### src/rtl/fetch_queue.sv
// rtl/fetch_queue.sv - instruction fetch buffer between PC stage and decode
module fetch_queue #(
   parameter int DEPTH = 4,
   parameter int AW    = 32,
   parameter int IW    = 32
) (
   input  logic                     clock_in,
   input  logic                     reset,
   input  logic [AW-1:0]            pc_in,
   input  logic                     pc_valid,
   output logic                     pc_ready,
   output logic [AW-1:0]            imem_addr,
   output logic                     imem_rd,
   input  logic [IW-1:0]            imem_data,
   input  logic                     flush,
   output logic [IW-1:0]            inst_out,
   output logic [AW-1:0]            inst_pc,
   output logic                     inst_valid,
   input  logic                     inst_ready,
   output logic [$clog2(DEPTH):0]   count
);

   localparam int PW = $clog2(DEPTH);
   localparam int CW = PW + 1;
   // Occupancy is one bit wider than count so count + pending never wraps.
   localparam logic [CW:0] DEPTH_OCC = (CW + 1)'(DEPTH);

   logic [IW-1:0] mem_inst [DEPTH];
   logic [AW-1:0] mem_pc   [DEPTH];
   logic [PW-1:0] head;
   logic [PW-1:0] tail;
   logic          pending;
   logic [AW-1:0] pend_pc;
   logic          accept;
   logic          push;
   logic          pop;
   logic [CW:0]   occupancy;

   // Slots already promised to stored entries plus the read in flight;
   // a same-cycle pop deliberately does not free a slot here.
   assign occupancy  = {1'b0, count} + {{CW{1'b0}}, pending};
   assign pc_ready   = reset && !flush && (occupancy < DEPTH_OCC);
   assign accept     = pc_valid && pc_ready;
   assign imem_rd    = accept;
   assign imem_addr  = pc_in;

   assign inst_valid = (count != '0);
   assign inst_out   = mem_inst[head];
   assign inst_pc    = mem_pc[head];

   // A response is captured only if it was not cancelled by a flush this cycle.
   assign push       = pending && !flush;
   assign pop        = inst_valid && inst_ready && !flush;

   // Track the single outstanding memory read and the PC it belongs to.
   always_ff @(posedge clock_in or negedge reset) begin
      if (!reset) begin
         pending <= 1'b0;
         pend_pc <= '0;
      end else if (flush) begin
         pending <= 1'b0;
      end else begin
         pending <= accept;
         if (accept) begin
            pend_pc <= pc_in;
         end
      end
   end

   // Head/tail pointers and occupancy count; flush empties the queue.
   always_ff @(posedge clock_in or negedge reset) begin
      if (!reset) begin
         head  <= '0;
         tail  <= '0;
         count <= '0;
      end else if (flush) begin
         head  <= '0;
         tail  <= '0;
         count <= '0;
      end else begin
         if (push) begin
            tail <= tail + PW'(1);
         end
         if (pop) begin
            head <= head + PW'(1);
         end
         case ({push, pop})
            2'b10:   count <= count + CW'(1);
            2'b01:   count <= count - CW'(1);
            default: count <= count;
         endcase
      end
   end

   // Entry storage: returned word paired with its fetch PC, written at the tail.
   always_ff @(posedge clock_in or negedge reset) begin
      if (!reset) begin
         for (int i = 0; i < DEPTH; i++) begin
            mem_inst[i] <= '0;
            mem_pc[i]   <= '0;
         end
      end else if (push) begin
         mem_inst[tail] <= imem_data;
         mem_pc[tail]   <= pend_pc;
      end
   end

endmodule

### config.mk
export PLATFORM = asap7
export DESIGN_NAME = fetch_queue
export DESIGN_NICKNAME = d
export VERILOG_FILES = /design/src/rtl/fetch_queue.sv
export SDC_FILE = /design/constraint.sdc
export NUM_CORES = 1
export LEC_CHECK = 0
export CORE_ASPECT_RATIO = 0.8
export CORE_UTILIZATION = 50
export CORNER = WC
export CTS_CLUSTER_SIZE = 24
export DETAILED_ROUTE_END_ITERATION = 8
export DONT_BUFFER_PORTS = 1
export PLACE_DENSITY = 0.68
export SYNTH_ARGS = -nofsm -noshare
export SYNTH_HDL_FRONTEND = slang
export SYNTH_SLANG_ARGS = --single-unit
### constraint.sdc
# times in ps, capacitances in fF
create_clock -name clock_in -period 650 [get_ports clock_in]
set_input_delay 162.5 -clock clock_in [delete_from_list [all_inputs] [get_ports clock_in]]
set_output_delay 162.5 -clock clock_in [all_outputs]
set_load 2 [all_outputs]
==> results of run 1 <==
state kept, by name (all words and copies together), names as in the netlist:
signal	count
count	3
head	2
tail	2
pend_pc	32
mem_pc	128
mem_inst	128
pending	1
synthesized netlist by cell type (32+ instances only):
master / count
DFFASRHQNx1: 296
AO21x1: 240
AND2x2: 162
NOR2x1: 127
INVx1: 105
NAND2x1: 100
AOI21x1: 97
BUFx2: 93
OA211x2: 64
OA21x2: 35
BUFx3: 34
OAI21x1: 33
OR2x2: 32
stage by stage:
| stage | hold WS, ps | setup WS, ps | util | setup TNS, ps |
|---|---|---|---|---|
| floorplan | 78.4 | 144 | - | 0 |
| global placement | 81.4 | 114 | 0.522 | 0 |
| detailed placement | 83.3 | 122 | 0.522 | 0 |
| CTS | 7.62 | 0.456 | 0.539 | 0 |
| global route | 0.264 | -0.247 | 0.543 | -0.247 |
| finish | 8.12 | 14.2 | 0.543 | 0 |
final cells by class:
| type | instances | area [um^2] |
|---|---|---|
| fill | 2270 | 199 |
| sequential | 296 | 112 |
| multi-input combinational | 941 | 90.2 |
| tie | 296 | 12.9 |
| clock buffer | 26 | 6.87 |
| inverter | 108 | 4.81 |
| timing repair buffer | 35 | 4.48 |
| tap | 138 | 4.02 |
| clock inverter | 6 | 0.452 |
routing by layer:
metal | GRT usage | vias to the layer above | wire length (um)
M7 | 0 | - | 0
M6 | 0 | 0 | 0
M5 | 0.0192 | 2 | 149
M4 | 0.0337 | 164 | 497
M3 | 0.187 | 835 | 2020
M2 | 0.250 | 7873 | 1700
M1 | - | 4930 | -
worst max-delay path, cell delays in order, from the launching register on:
cell and delay, ps:
DFFASRHQNx1 96, BUFx3 50, BUFx12f 38, OA211x2 79
AO21x1 44
final timing paths:
kind / start / endpoint / slack, ps / cells past startpoint
worst max-delay path: head[0]$_DFFE_PN0P_ / inst_out[9] / 14 / 4
worst min-delay path: reset / mem_inst[104]$_DFFE_PN0P_ / 8 / 0
worst max register to register: tail[0]$_DFFE_PN0P_ / mem_inst[76]$_DFFE_PN0P_ / 142 / 5
worst min register to register: mem_pc[86]$_DFFE_PN0P_ / mem_pc[86]$_DFFE_PN0P_ / 82 / 1
max in group asynchronous: reset / mem_pc[22]$_DFFE_PN0P_ / 418 / 2
min in group clock_in: pc_in[28] / pend_pc[28]$_DFFE_PN0P_ / 39 / 1
logic make-up (layout without fill, tap and decap cells):
group | after synthesis | count (layout)
AO/OA/AOI/OAI | 491 | 491
XOR/XNOR | 2 | 2
adder cells (fa/ha/maj) | 1 | 1
buffers and inverters | 249 | 175
flip-flops | 296 | 296
other | 1 | 296
AND/OR/NAND/NOR | 447 | 447
power breakdown:
group	leakage (uW)	internal [uW]	total (uW)	switching, uW
Combinational	1.60	107	234	125
Sequential	0.746	434	491	55.6
Clock	0.153	175	323	147
Total	2.50	717	1050	328
repair_timing:
action	CTS	global route
hold buffers	0	3
resized for setup	9	11
hold endpoints to repair	0	6
pin swaps	0	5
setup endpoints to repair	41	60
==> summary.txt, run 1 <==
Status
  – Outcome: finished, final reports clean

STA
  – Worst slew pin tran: 222 ps
  – Post-route clock period utilization: 0.978
  – Min cycle time layout: 636 ps
  – Clk_skew: 13.3 ps
  – Slew Limit Fails: 0
  – Hold Vio Cnt, Final: 0
  – Slew headroom: 0.305
  – # setup viols final: 0
  – Fmax achieved: 1570 MHz

Routing
  – Via count: 13,804
  – Routed WL: 4370 um
  – Routed length per placed instance: 2.37 um
  – Drt first pass iters: 4
  – Vias per inst: 7.48
  – Antenna Violating Nets Remaining: 0
  – Drt initial violations: 380
  – Post-route DRC: 0

Clocking
  – CTS root buffer: BUFx8
  – H-tree depth: 1
  – Sink Count: 296
  – CTS max path bufs: 3
  – Setup bufs post-CTS: 0
  – TritonCTS buffer count: 18
  – CTS tree: done
  – Worst-Skew Late Latency: 126 ps
  – Clock-pin transition on the worst setup and hold timing paths: 23 ps

Floorplan
  – Die area: 526 um^2
  – Standard-cell rows: 69
  – Die width: 25.4 um
  – Core area: 435 um^2
  – Die Height: 20.7 um
  – # IOs: 171
  – Initial cell density of the core: 0.504

Hold path
  – HP Class: input pin to async pin

Synth
  – #FFs+latches synth: 296
  – Synth cell types: 32
  – Seq/Total Area, Yosys: 0.512
  – Share of Yosys cell area claimed by the top area cell type: 0.512
  – Xor/xnor cell area share of the yosys netlist: 0.00146
  – Compound-Gate Fraction of Synth Area: 0.227
  – Top_reg_cell synth: DFFASRHQNx1
  – Post-synthesis simple-gate area fraction: 0.181
  – Area contributors post-synth: DFFASRHQNx1 51%, AO21x1 9.6%, AND2x2 6.5%
  – Adder-cell share of the synthesized area: 0.000932
  – Largest area contributor in the netlist: DFFASRHQNx1
  – Post-synth ARST share: 1.00
  – Mapped Cells: 1,487
  – Combinational family with the most area after synthesis: compound AO/OA/AOI/OAI gates
  – Syn avg cell area: 0.147 um^2
  – Cell Area, Synth: 219 um^2
  – Yosys warning count: 1

Global route
  – Vias in the first global route: 12,323
  – First-pass GRT wire length: 6790 um
  – Total gr overflow: 0
  – GRT Resource Usage Total: 0.0991
  – Largest net degree at the start of global routing: 299

Setup path
  – Critical path arrival: 473 ps
  – Critical Path Fanout Max: 59
  – CP endpoint kind: output port
  – Critical Path Start Type: flip-flop
  – Crit Path Class: flip-flop to output port
  – Worst path required time: 488 ps

Placed design
  – Detail Placement HPWL: 2570 um
  – Dpl cell area: 227 um^2
  – Placer Congestion: 0.544
  – Placed cells: 1,809
  – I/O Buffers: 0

Pwr
  – Lkg Pwr: 2.50 uW
  – Design Power: 1050 uW
  – Maximum vdd drop: 1.61 mV
  – Power Dens Cells: 4440 mW/mm^2

Layout
  – Cell Count, Final, Fillers Out: 1,846
  – Design area: 236 um^2
  – Share of cells above drive strength 1: 0.232
  – Synth-to-Final Area Change: 7.69%
  – Nets: 1,766
  – Commonest non-fill, non-tap cells in the layout: 296 x DFFASRHQNx1, 296 x TIEHIx1, 240 x AO21x1
  – N_diodes: 0

Flow run
  – Maxcap violations: 0
Note: power is estimated with default switching activity, not from simulation.
==> run 2: changes to the inputs <==
--- a/config.mk
+++ b/config.mk
@@ -6,12 +6,12 @@
 export NUM_CORES = 1
 export LEC_CHECK = 0
 export CORE_ASPECT_RATIO = 0.8
-export CORE_UTILIZATION = 50
+export CORE_UTILIZATION = 25
 export CORNER = WC
 export CTS_CLUSTER_SIZE = 24
 export DETAILED_ROUTE_END_ITERATION = 8
 export DONT_BUFFER_PORTS = 1
-export PLACE_DENSITY = 0.68
+export SLEW_MARGIN = 10
 export SYNTH_ARGS = -nofsm -noshare
 export SYNTH_HDL_FRONTEND = slang
 export SYNTH_SLANG_ARGS = --single-unit
==> run 2 against run 1 <==
Effect of this change: the run now ends with max-slew violations unresolved; non-clock buffer count is 14 higher; critical endpoint is now inst_out[24]; count of clock-buffer cells in the layout grew 4; utilization decreased by 26 points; worst hold slack better by 21 ps; first-iteration DRC count rose by 5.0%; clock skew shrank 0.55 ps; final area is 2.7% higher; total power rose by 2.7%; via count rose by 2.4%; die area increased by 90%; critical path depth increased by 2; register-to-register slack got worse by 24 ps.
==> summary.txt, run 2 (synthesis results as in run 1) <==
Setup path
  – Worst path required time: 488 ps (about the same)
  – Reg2reg setup slack: 117 ps (-24 ps)
  – Crit Path Class: flip-flop to output port
  – Critical path arrival: 468 ps (-5 ps)
  – CP endpoint kind: output port
  – Critical Path Fanout Max: 22 (-63%)
  – Critical Path Start Type: flip-flop

Clocking
  – CTS max path bufs: 3 (unchanged)
  – Clock-pin transition on the worst setup and hold timing paths: 22 ps (about the same)
  – Sink Count: 296 (unchanged)
  – H-tree depth: 1 (unchanged)
  – CTS tree: done
  – Worst-Skew Late Latency: 131 ps (+4 ps)
  – TritonCTS buffer count: 20 (+2)
  – CTS root buffer: BUFx8

Floorplan
  – Die width: 35.1 um (+38%)
  – Die Height: 28.5 um (+37%)
  – Core area: 866 um^2 (+99%)
  – Die area: 1000 um^2 (+90%)
  – Standard-cell rows: 97 (+41%)
  – # IOs: 171 (unchanged)
  – Initial cell density of the core: 0.253 (-0.251)

Routing
  – Post-route DRC: 0 (unchanged)
  – Via count: 14,129 (+2.4%)
  – Drt first pass iters: 4 (unchanged)
  – M3 wire len: 2290 um (+13%)
  – Routed length per placed instance: 2.62 um (+11%)
  – WL M4: 455 um (-8.5%)
  – Vias per inst: 7.18 (-4.0%)
  – Routed WL: 5150 um (+18%)
  – Drt initial violations: 399 (+5.0%)
  – Antenna Violating Nets Remaining: 0 (unchanged)
  – DRT M2 WL: 2210 um (+30%)

Flow run
  – Maxcap violations: 0 (unchanged)

Layout
  – Commonest non-fill, non-tap cells in the layout: 296 x DFFASRHQNx1, 296 x TIEHIx1, 240 x AO21x1
  – N_diodes: 0 (unchanged)
  – Cell Count, Final, Fillers Out: 1,968 (+6.6%)
  – Share of cells above drive strength 1: 0.236 (+0.00409)
  – Final core utilization: 0.280 (-0.263)
  – Nets: 1,783 (+0.96%)
  – Biggest regs: mem_inst (128), mem_pc (128), pend_pc (32)
  – Synth-to-Final Area Change: 10.6%

STA
  – Min cycle time layout: 630 ps (-5.41 ps)
  – Slew headroom: -0.0539 (-0.359)
  – Clk_skew: 12.7 ps (-0.549 ps)
  – Fmax achieved: 1590 MHz (+0.86%)
  – Hold Vio Cnt, Final: 0 (unchanged)
  – Worst slew pin tran: 337 ps (+115 ps)
  – RSZ-0062 raised after global routing: true
  – Post-route clock period utilization: 0.970 (-0.00832)
  – Slew Limit Fails: 27 (+27)
  – Post-route setup slack: 19.6 ps (+5.41 ps)
  – # setup viols final: 0 (unchanged)

Placed design
  – Placed cells: 1,925 (+6.4%)
  – Setup WS pre-CTS: 114 ps (-8.16 ps)
  – I/O Buffers: 0 (unchanged)
  – Placer Congestion: 0.531 (-2.3%)
  – Detail Placement HPWL: 3210 um (+25%)

Pwr
  – Lkg Pwr: 2.61 uW (+4.1%)
  – Power Dens Cells: 4440 mW/mm^2 (about the same)
  – Maximum vdd drop: 1.49 mV (-7.6%)

Global route
  – First-pass GRT wire length: 7620 um (+12%)
  – GRT Resource Usage Total: 0.0606 (-0.0385)
  – Vias in the first global route: 12,808 (+3.9%)
  – Total gr overflow: 0 (unchanged)
  – Largest net degree at the start of global routing: 118 (-61%)

Hold path
  – HP Class: input pin to async pin

Status
  – Failing checks: max-slew violations
  – Outcome: finished with violations
run 2: cell types whose count changed in the layout (fill, tap and decap cells not counted), moves of 2 or more:
cell	delta
BUFx8	-2
BUFx2	+3
INVx5	+3
BUFx6f	+7
NAND2x2	-6
BUFx16f	+3
INVx3	-4
BUFx12f	+4
NAND2x1	+6
run 2: worst max-delay path, cell delays in order, from the launching register on:
cell	delay (ps)
DFFASRHQNx1	87
BUFx6f	40
BUFx16f	39
BUFx12f	41
NAND2x1	14
OA211x2	54
AO21x1	44
run 2: power by group:
part	total, uW	switching, uW	internal, uW
logic	246	131	114
registers	492	56.2	435
clock network	338	153	184
run 2: final cells by class:
cell class / instances / area [um^2]
Fill cell: 3754 / 623
Inverter: 108 / 4.84
Timing Repair Buffer: 49 / 7.57
Tie cell: 296 / 12.9
Clock buffer: 30 / 7.32
Timing Repair inverter: 1 / 0.0583
Tap cell: 243 / 7.09
Multi-Input combinational cell: 941 / 89.8
Clock inverter: 4 / 0.379
Sequential cell: 296 / 112
run 2: layer usage:
metal,vias to the layer above,track usage,share of wire
M4,181,0.0172,0.088
M6,0,0,0
M5,0,0.0128,0.038
M3,810,0.112,0.44
M1,4964,-,-
M7,-,0,0
M2,8174,0.156,0.43
run 2: worst paths after layout:
| path | startpoint | cells after the start | endpoint |
|---|---|---|---|
| max | head[0]$_DFFE_PN0P_ | 6 | inst_out[24] |
| min in group clock_in | imem_data[19] | 1 | mem_inst[51]$_DFFE_PN0P_ |
| min reg2reg | mem_pc[83]$_DFFE_PN0P_ | 1 | mem_pc[83]$_DFFE_PN0P_ |
| min | reset | 1 | mem_inst[27]$_DFFE_PN0P_ |
| max in group asynchronous | reset | 1 | pend_pc[2]$_DFFE_PN0P_ |
| max reg2reg | pending$_DFF_PN0_ | 6 | pend_pc[9]$_DFFE_PN0P_ |
run 2: stage by stage:
| stage | hold slack, ps | area [um^2] | total power, uW | TNS (ps) |
|---|---|---|---|---|
| after detailed placement | 83.1 | 232 | 738 | 0 |
| final | 28.6 | 242 | 1080 | 0 |
| after global routing | 18.1 | 242 | 1120 | -52.4 |
| after global placement | 81.7 | 232 | 735 | 0 |
| after floorplan | 78.4 | 232 | 701 | 0 |
| after CTS | 22.8 | 240 | 1080 | -131 |
run 2: timing repair:
item,CTS,global route
hold buffers,1,0
endpoints found under the setup margin,59,61
gates cloned,0,4
hold endpoints to repair,63,0
setup buffers,0,3
==> run 3: changes to the inputs <==
--- a/config.mk
+++ b/config.mk
@@ -6,6 +6,7 @@
 export NUM_CORES = 1
 export LEC_CHECK = 0
 export CORE_ASPECT_RATIO = 0.8
+export CORE_MARGIN = 1.2
 export CORE_UTILIZATION = 25
 export CORNER = WC
 export CTS_CLUSTER_SIZE = 24
==> run 3 against run 2 <==
Effect of this change: combinational power rose by 2%; the run now ends clean; non-clock buffer count increased by 6; largest cell class unchanged; final cell count rose by 0.25%; worst hold slack better by 3.4 ps; utilization about the same; highest routed layer unchanged; count of clock-buffer cells in the layout decreased by 1; via count barely moved; clock power fell by 4%; total power is 0.82% lower.
==> summary.txt, run 3 (synthesis results as in run 1) <==
Status
  – Outcome: finished, final reports clean

Setup path
  – Critical Path Fanout Max: 30 (+36%)
  – Slowest stage delay, CP: 107 ps (+20 ps)
  – CP endpoint kind: output port
  – Crit path cell chain: INVx4, BUFx6f, OA211x2, AO21x1
  – CP max-delay cell: DFFASRHQNx1
  – Crit path buffers/inverters: 2 (-1)
  – Critical path arrival: 472 ps (+4 ps)
  – Worst path required time: 488 ps (about the same)
  – RR Startpoint: pending$_DFF_PN0_
  – Crit Path Class: flip-flop to output port
  – CP top delay family: compound AO/OA/AOI/OAI gates
  – R2r endpoint: mem_pc[35]$_DFFE_PN0P_
  – Reg2reg setup slack: 139 ps (+22 ps)
  – R2R depth: 5 (-1)
  – Critical Path Start Type: flip-flop

Floorplan
  – Die Height: 28.9 um (+1.4%)
  – Die width: 35.5 um (+1.1%)
  – Die area: 0.00103 mm^2 (+2.6%)
  – Initial cell density of the core: 0.253 (unchanged)
  – Standard-cell rows: 97 (unchanged)
  – Core area: 866 um^2 (unchanged)
  – # IOs: 171 (unchanged)

Pwr
  – Sw power: 341 uW (about the same)
  – P_int: 724 uW (-1.2%)
  – Gate power share: 0.236 (+0.007)
  – Clk pwr share: 0.304 (-0.010)
  – Net Sw Frac: 0.319 (+0.00268)
  – Power Dens Cells: 4400 mW/mm^2 (-0.99%)
  – Flop pwr share: 0.461 (+0.004)
  – Maximum vdd drop: 1.92 mV (+29%)
  – Lkg Pwr: 2.60 uW (-0.36%)

Placed design
  – I/O Buffers: 0 (unchanged)
  – Dpl cell area: 231 um^2 (-0.31%)
  – Placed cells: 1,921 (-0.21%)
  – Detail Placement HPWL: 3230 um (+0.48%)
  – Placer Congestion: 0.521 (-1.9%)

Routing
  – Via count: 14,130 (+0.0071%)
  – Routed length per placed instance: 2.67 um (+2.0%)
  – Post-route DRC: 0 (unchanged)
  – Vias per inst: 7.16 (-0.25%)
  – Drt first pass iters: 4 (unchanged)
  – Antenna Violating Nets Remaining: 0 (unchanged)
  – Drt initial violations: 396 (-0.75%)
  – Routed WL: 5270 um (+2.3%)

Layout
  – N_diodes: 0 (unchanged)
  – Share of cells above drive strength 1: 0.242 (+0.00568)
  – Fill count: 3,774 (+0.53%)
  – Cell Count, Final, Fillers Out: 1,973 (+0.25%)
  – Commonest non-fill, non-tap cells in the layout: 296 x DFFASRHQNx1, 296 x TIEHIx1, 235 x AO21x1
  – Nets: 1,788 (+0.28%)
  – Biggest regs: mem_inst (128), mem_pc (128), pend_pc (32)
  – Synth-to-Final Area Change: 10.7%
  – Design area: 243 um^2 (+0.17%)

Hold path
  – HP Class: input pin to async pin

Clocking
  – CTS max path bufs: 3 (unchanged)
  – H-tree depth: 1 (unchanged)
  – Clock-pin transition on the worst setup and hold timing paths: 23 ps (about the same)
  – Worst-Skew Late Latency: 129 ps (-2 ps)
  – Sink Count: 296 (unchanged)
  – TritonCTS buffer count: 19 (-5.0%)
  – CTS tree: done
  – CTS root buffer: BUFx8

STA
  – Post-route clock period utilization: 0.976 (+0.00641)
  – Fmax achieved: 1580 MHz (-0.66%)
  – Slew headroom: 0.0561 (+0.110)
  – Hold Vio Cnt, Final: 0 (unchanged)
  – Min cycle time layout: 635 ps (+4.17 ps)
  – Slew Limit Fails: 0 (-100%)
  – Setup TNS: 0 ps (unchanged)
  – Clk_skew: 11.9 ps (-0.854 ps)
  – Worst slew pin tran: 302 ps (-35.2 ps)
  – # setup viols final: 0 (unchanged)

Global route
  – Total gr overflow: 0 (unchanged)
  – GRT Resource Usage Total: 0.0583 (-0.00232)
  – Vias in the first global route: 12,748 (-0.47%)
  – First-pass GRT wire length: 7590 um (-0.34%)
  – Largest net degree at the start of global routing: 154 (+31%)

Flow run
  – Maxcap violations: 0 (unchanged)
## run 3: cell count changes in the layout (fill, tap and decap cells not counted), moves of 3 or more
| cell | delta |
|---|---|
| BUFx2 | +8 |
| AO21x2 | +5 |
| AO21x1 | -5 |
| BUFx6f | -3 |
| INVx5 | -3 |
| BUFx5 | -4 |
## run 3: worst max path at each step
stage / startpoint / slack [ps] / end / depth (start not counted)
6_report: head[1]$_DFFE_PN0P_ / 15 / inst_out[5] / 4
5_1_grt: head[1]$_DFFE_PN0P_ / -14 / inst_out[9] / 4
4_1_cts: head[0]$_DFFE_PN0P_ / -0.7 / inst_pc[24] / 5
3_5_place_dp: head[0]$_DFFE_PN0P_ / 99 / inst_out[28] / 5
3_3_place_gp: head[0]$_DFFE_PN0P_ / 96 / inst_out[31] / 5
2_1_floorplan: flush / 144 / imem_rd / 5
## run 3: metal layers
layer	routed length, um	track usage	part of all wire
M6	0	0	0
M2	2140	0.140	0.41
M7	0	0	0
M4	466	0.0171	0.088
M3	2470	0.115	0.47
M5	197	0.0125	0.037
## run 3: repair_timing
item / in CTS / in global routing
resized for setup: 23 / 32
endpoints found under the setup margin: 50 / 61
cloned: 0 / 9
hold endpoints to repair: 35 / 0
hold buffers: 1 / 0
setup buffers: 0 / 8
pin swaps: 0 / 7
## run 3: final cells by class
class	instances	area (um^2)	area share
well taps	243	7.09	0.0292
clock buffers	29	6.85	0.0282
inverters	108	4.87	0.0201
clock inverters	4	0.612	0.00252
tie cells	296	12.9	0.0534
repair inverters	1	0.0583	0.000240
flip-flops and latches	296	112	0.462
multi-input cells	941	90.0	0.371
repair buffers	55	8.05	0.0332
## run 3: worst reg2reg max path, stage by stage (launching register included)
cell,delay [ps]
DFFASRHQNx1,160
NOR2x2,69
AND3x2,76
BUFx3,73
AND2x2,71
AOI21x1,18
## run 3: power by group through the flow
stage	logic, uW	registers (uW)	clock network, uW
after floorplan	212	490	0
after global placement	237	499	0
after detailed placement	239	500	0
after CTS	243	493	331
after global routing	268	497	346
final	251	492	324
## run 3: through the flow
| stage | utilization | setup WS [ps] | total power [uW] | hold WS [ps] |
|---|---|---|---|---|
| floorplan | - | 144 | 701 | 78.4 |
| global placement | 0.267 | 96.1 | 735 | 82.0 |
| detailed placement | 0.267 | 99.0 | 738 | 83.1 |
| CTS | 0.277 | -0.687 | 1070 | 23.7 |
| global route | 0.280 | -14.2 | 1110 | 22.1 |
| finish | 0.280 | 15.4 | 1070 | 32.0 |
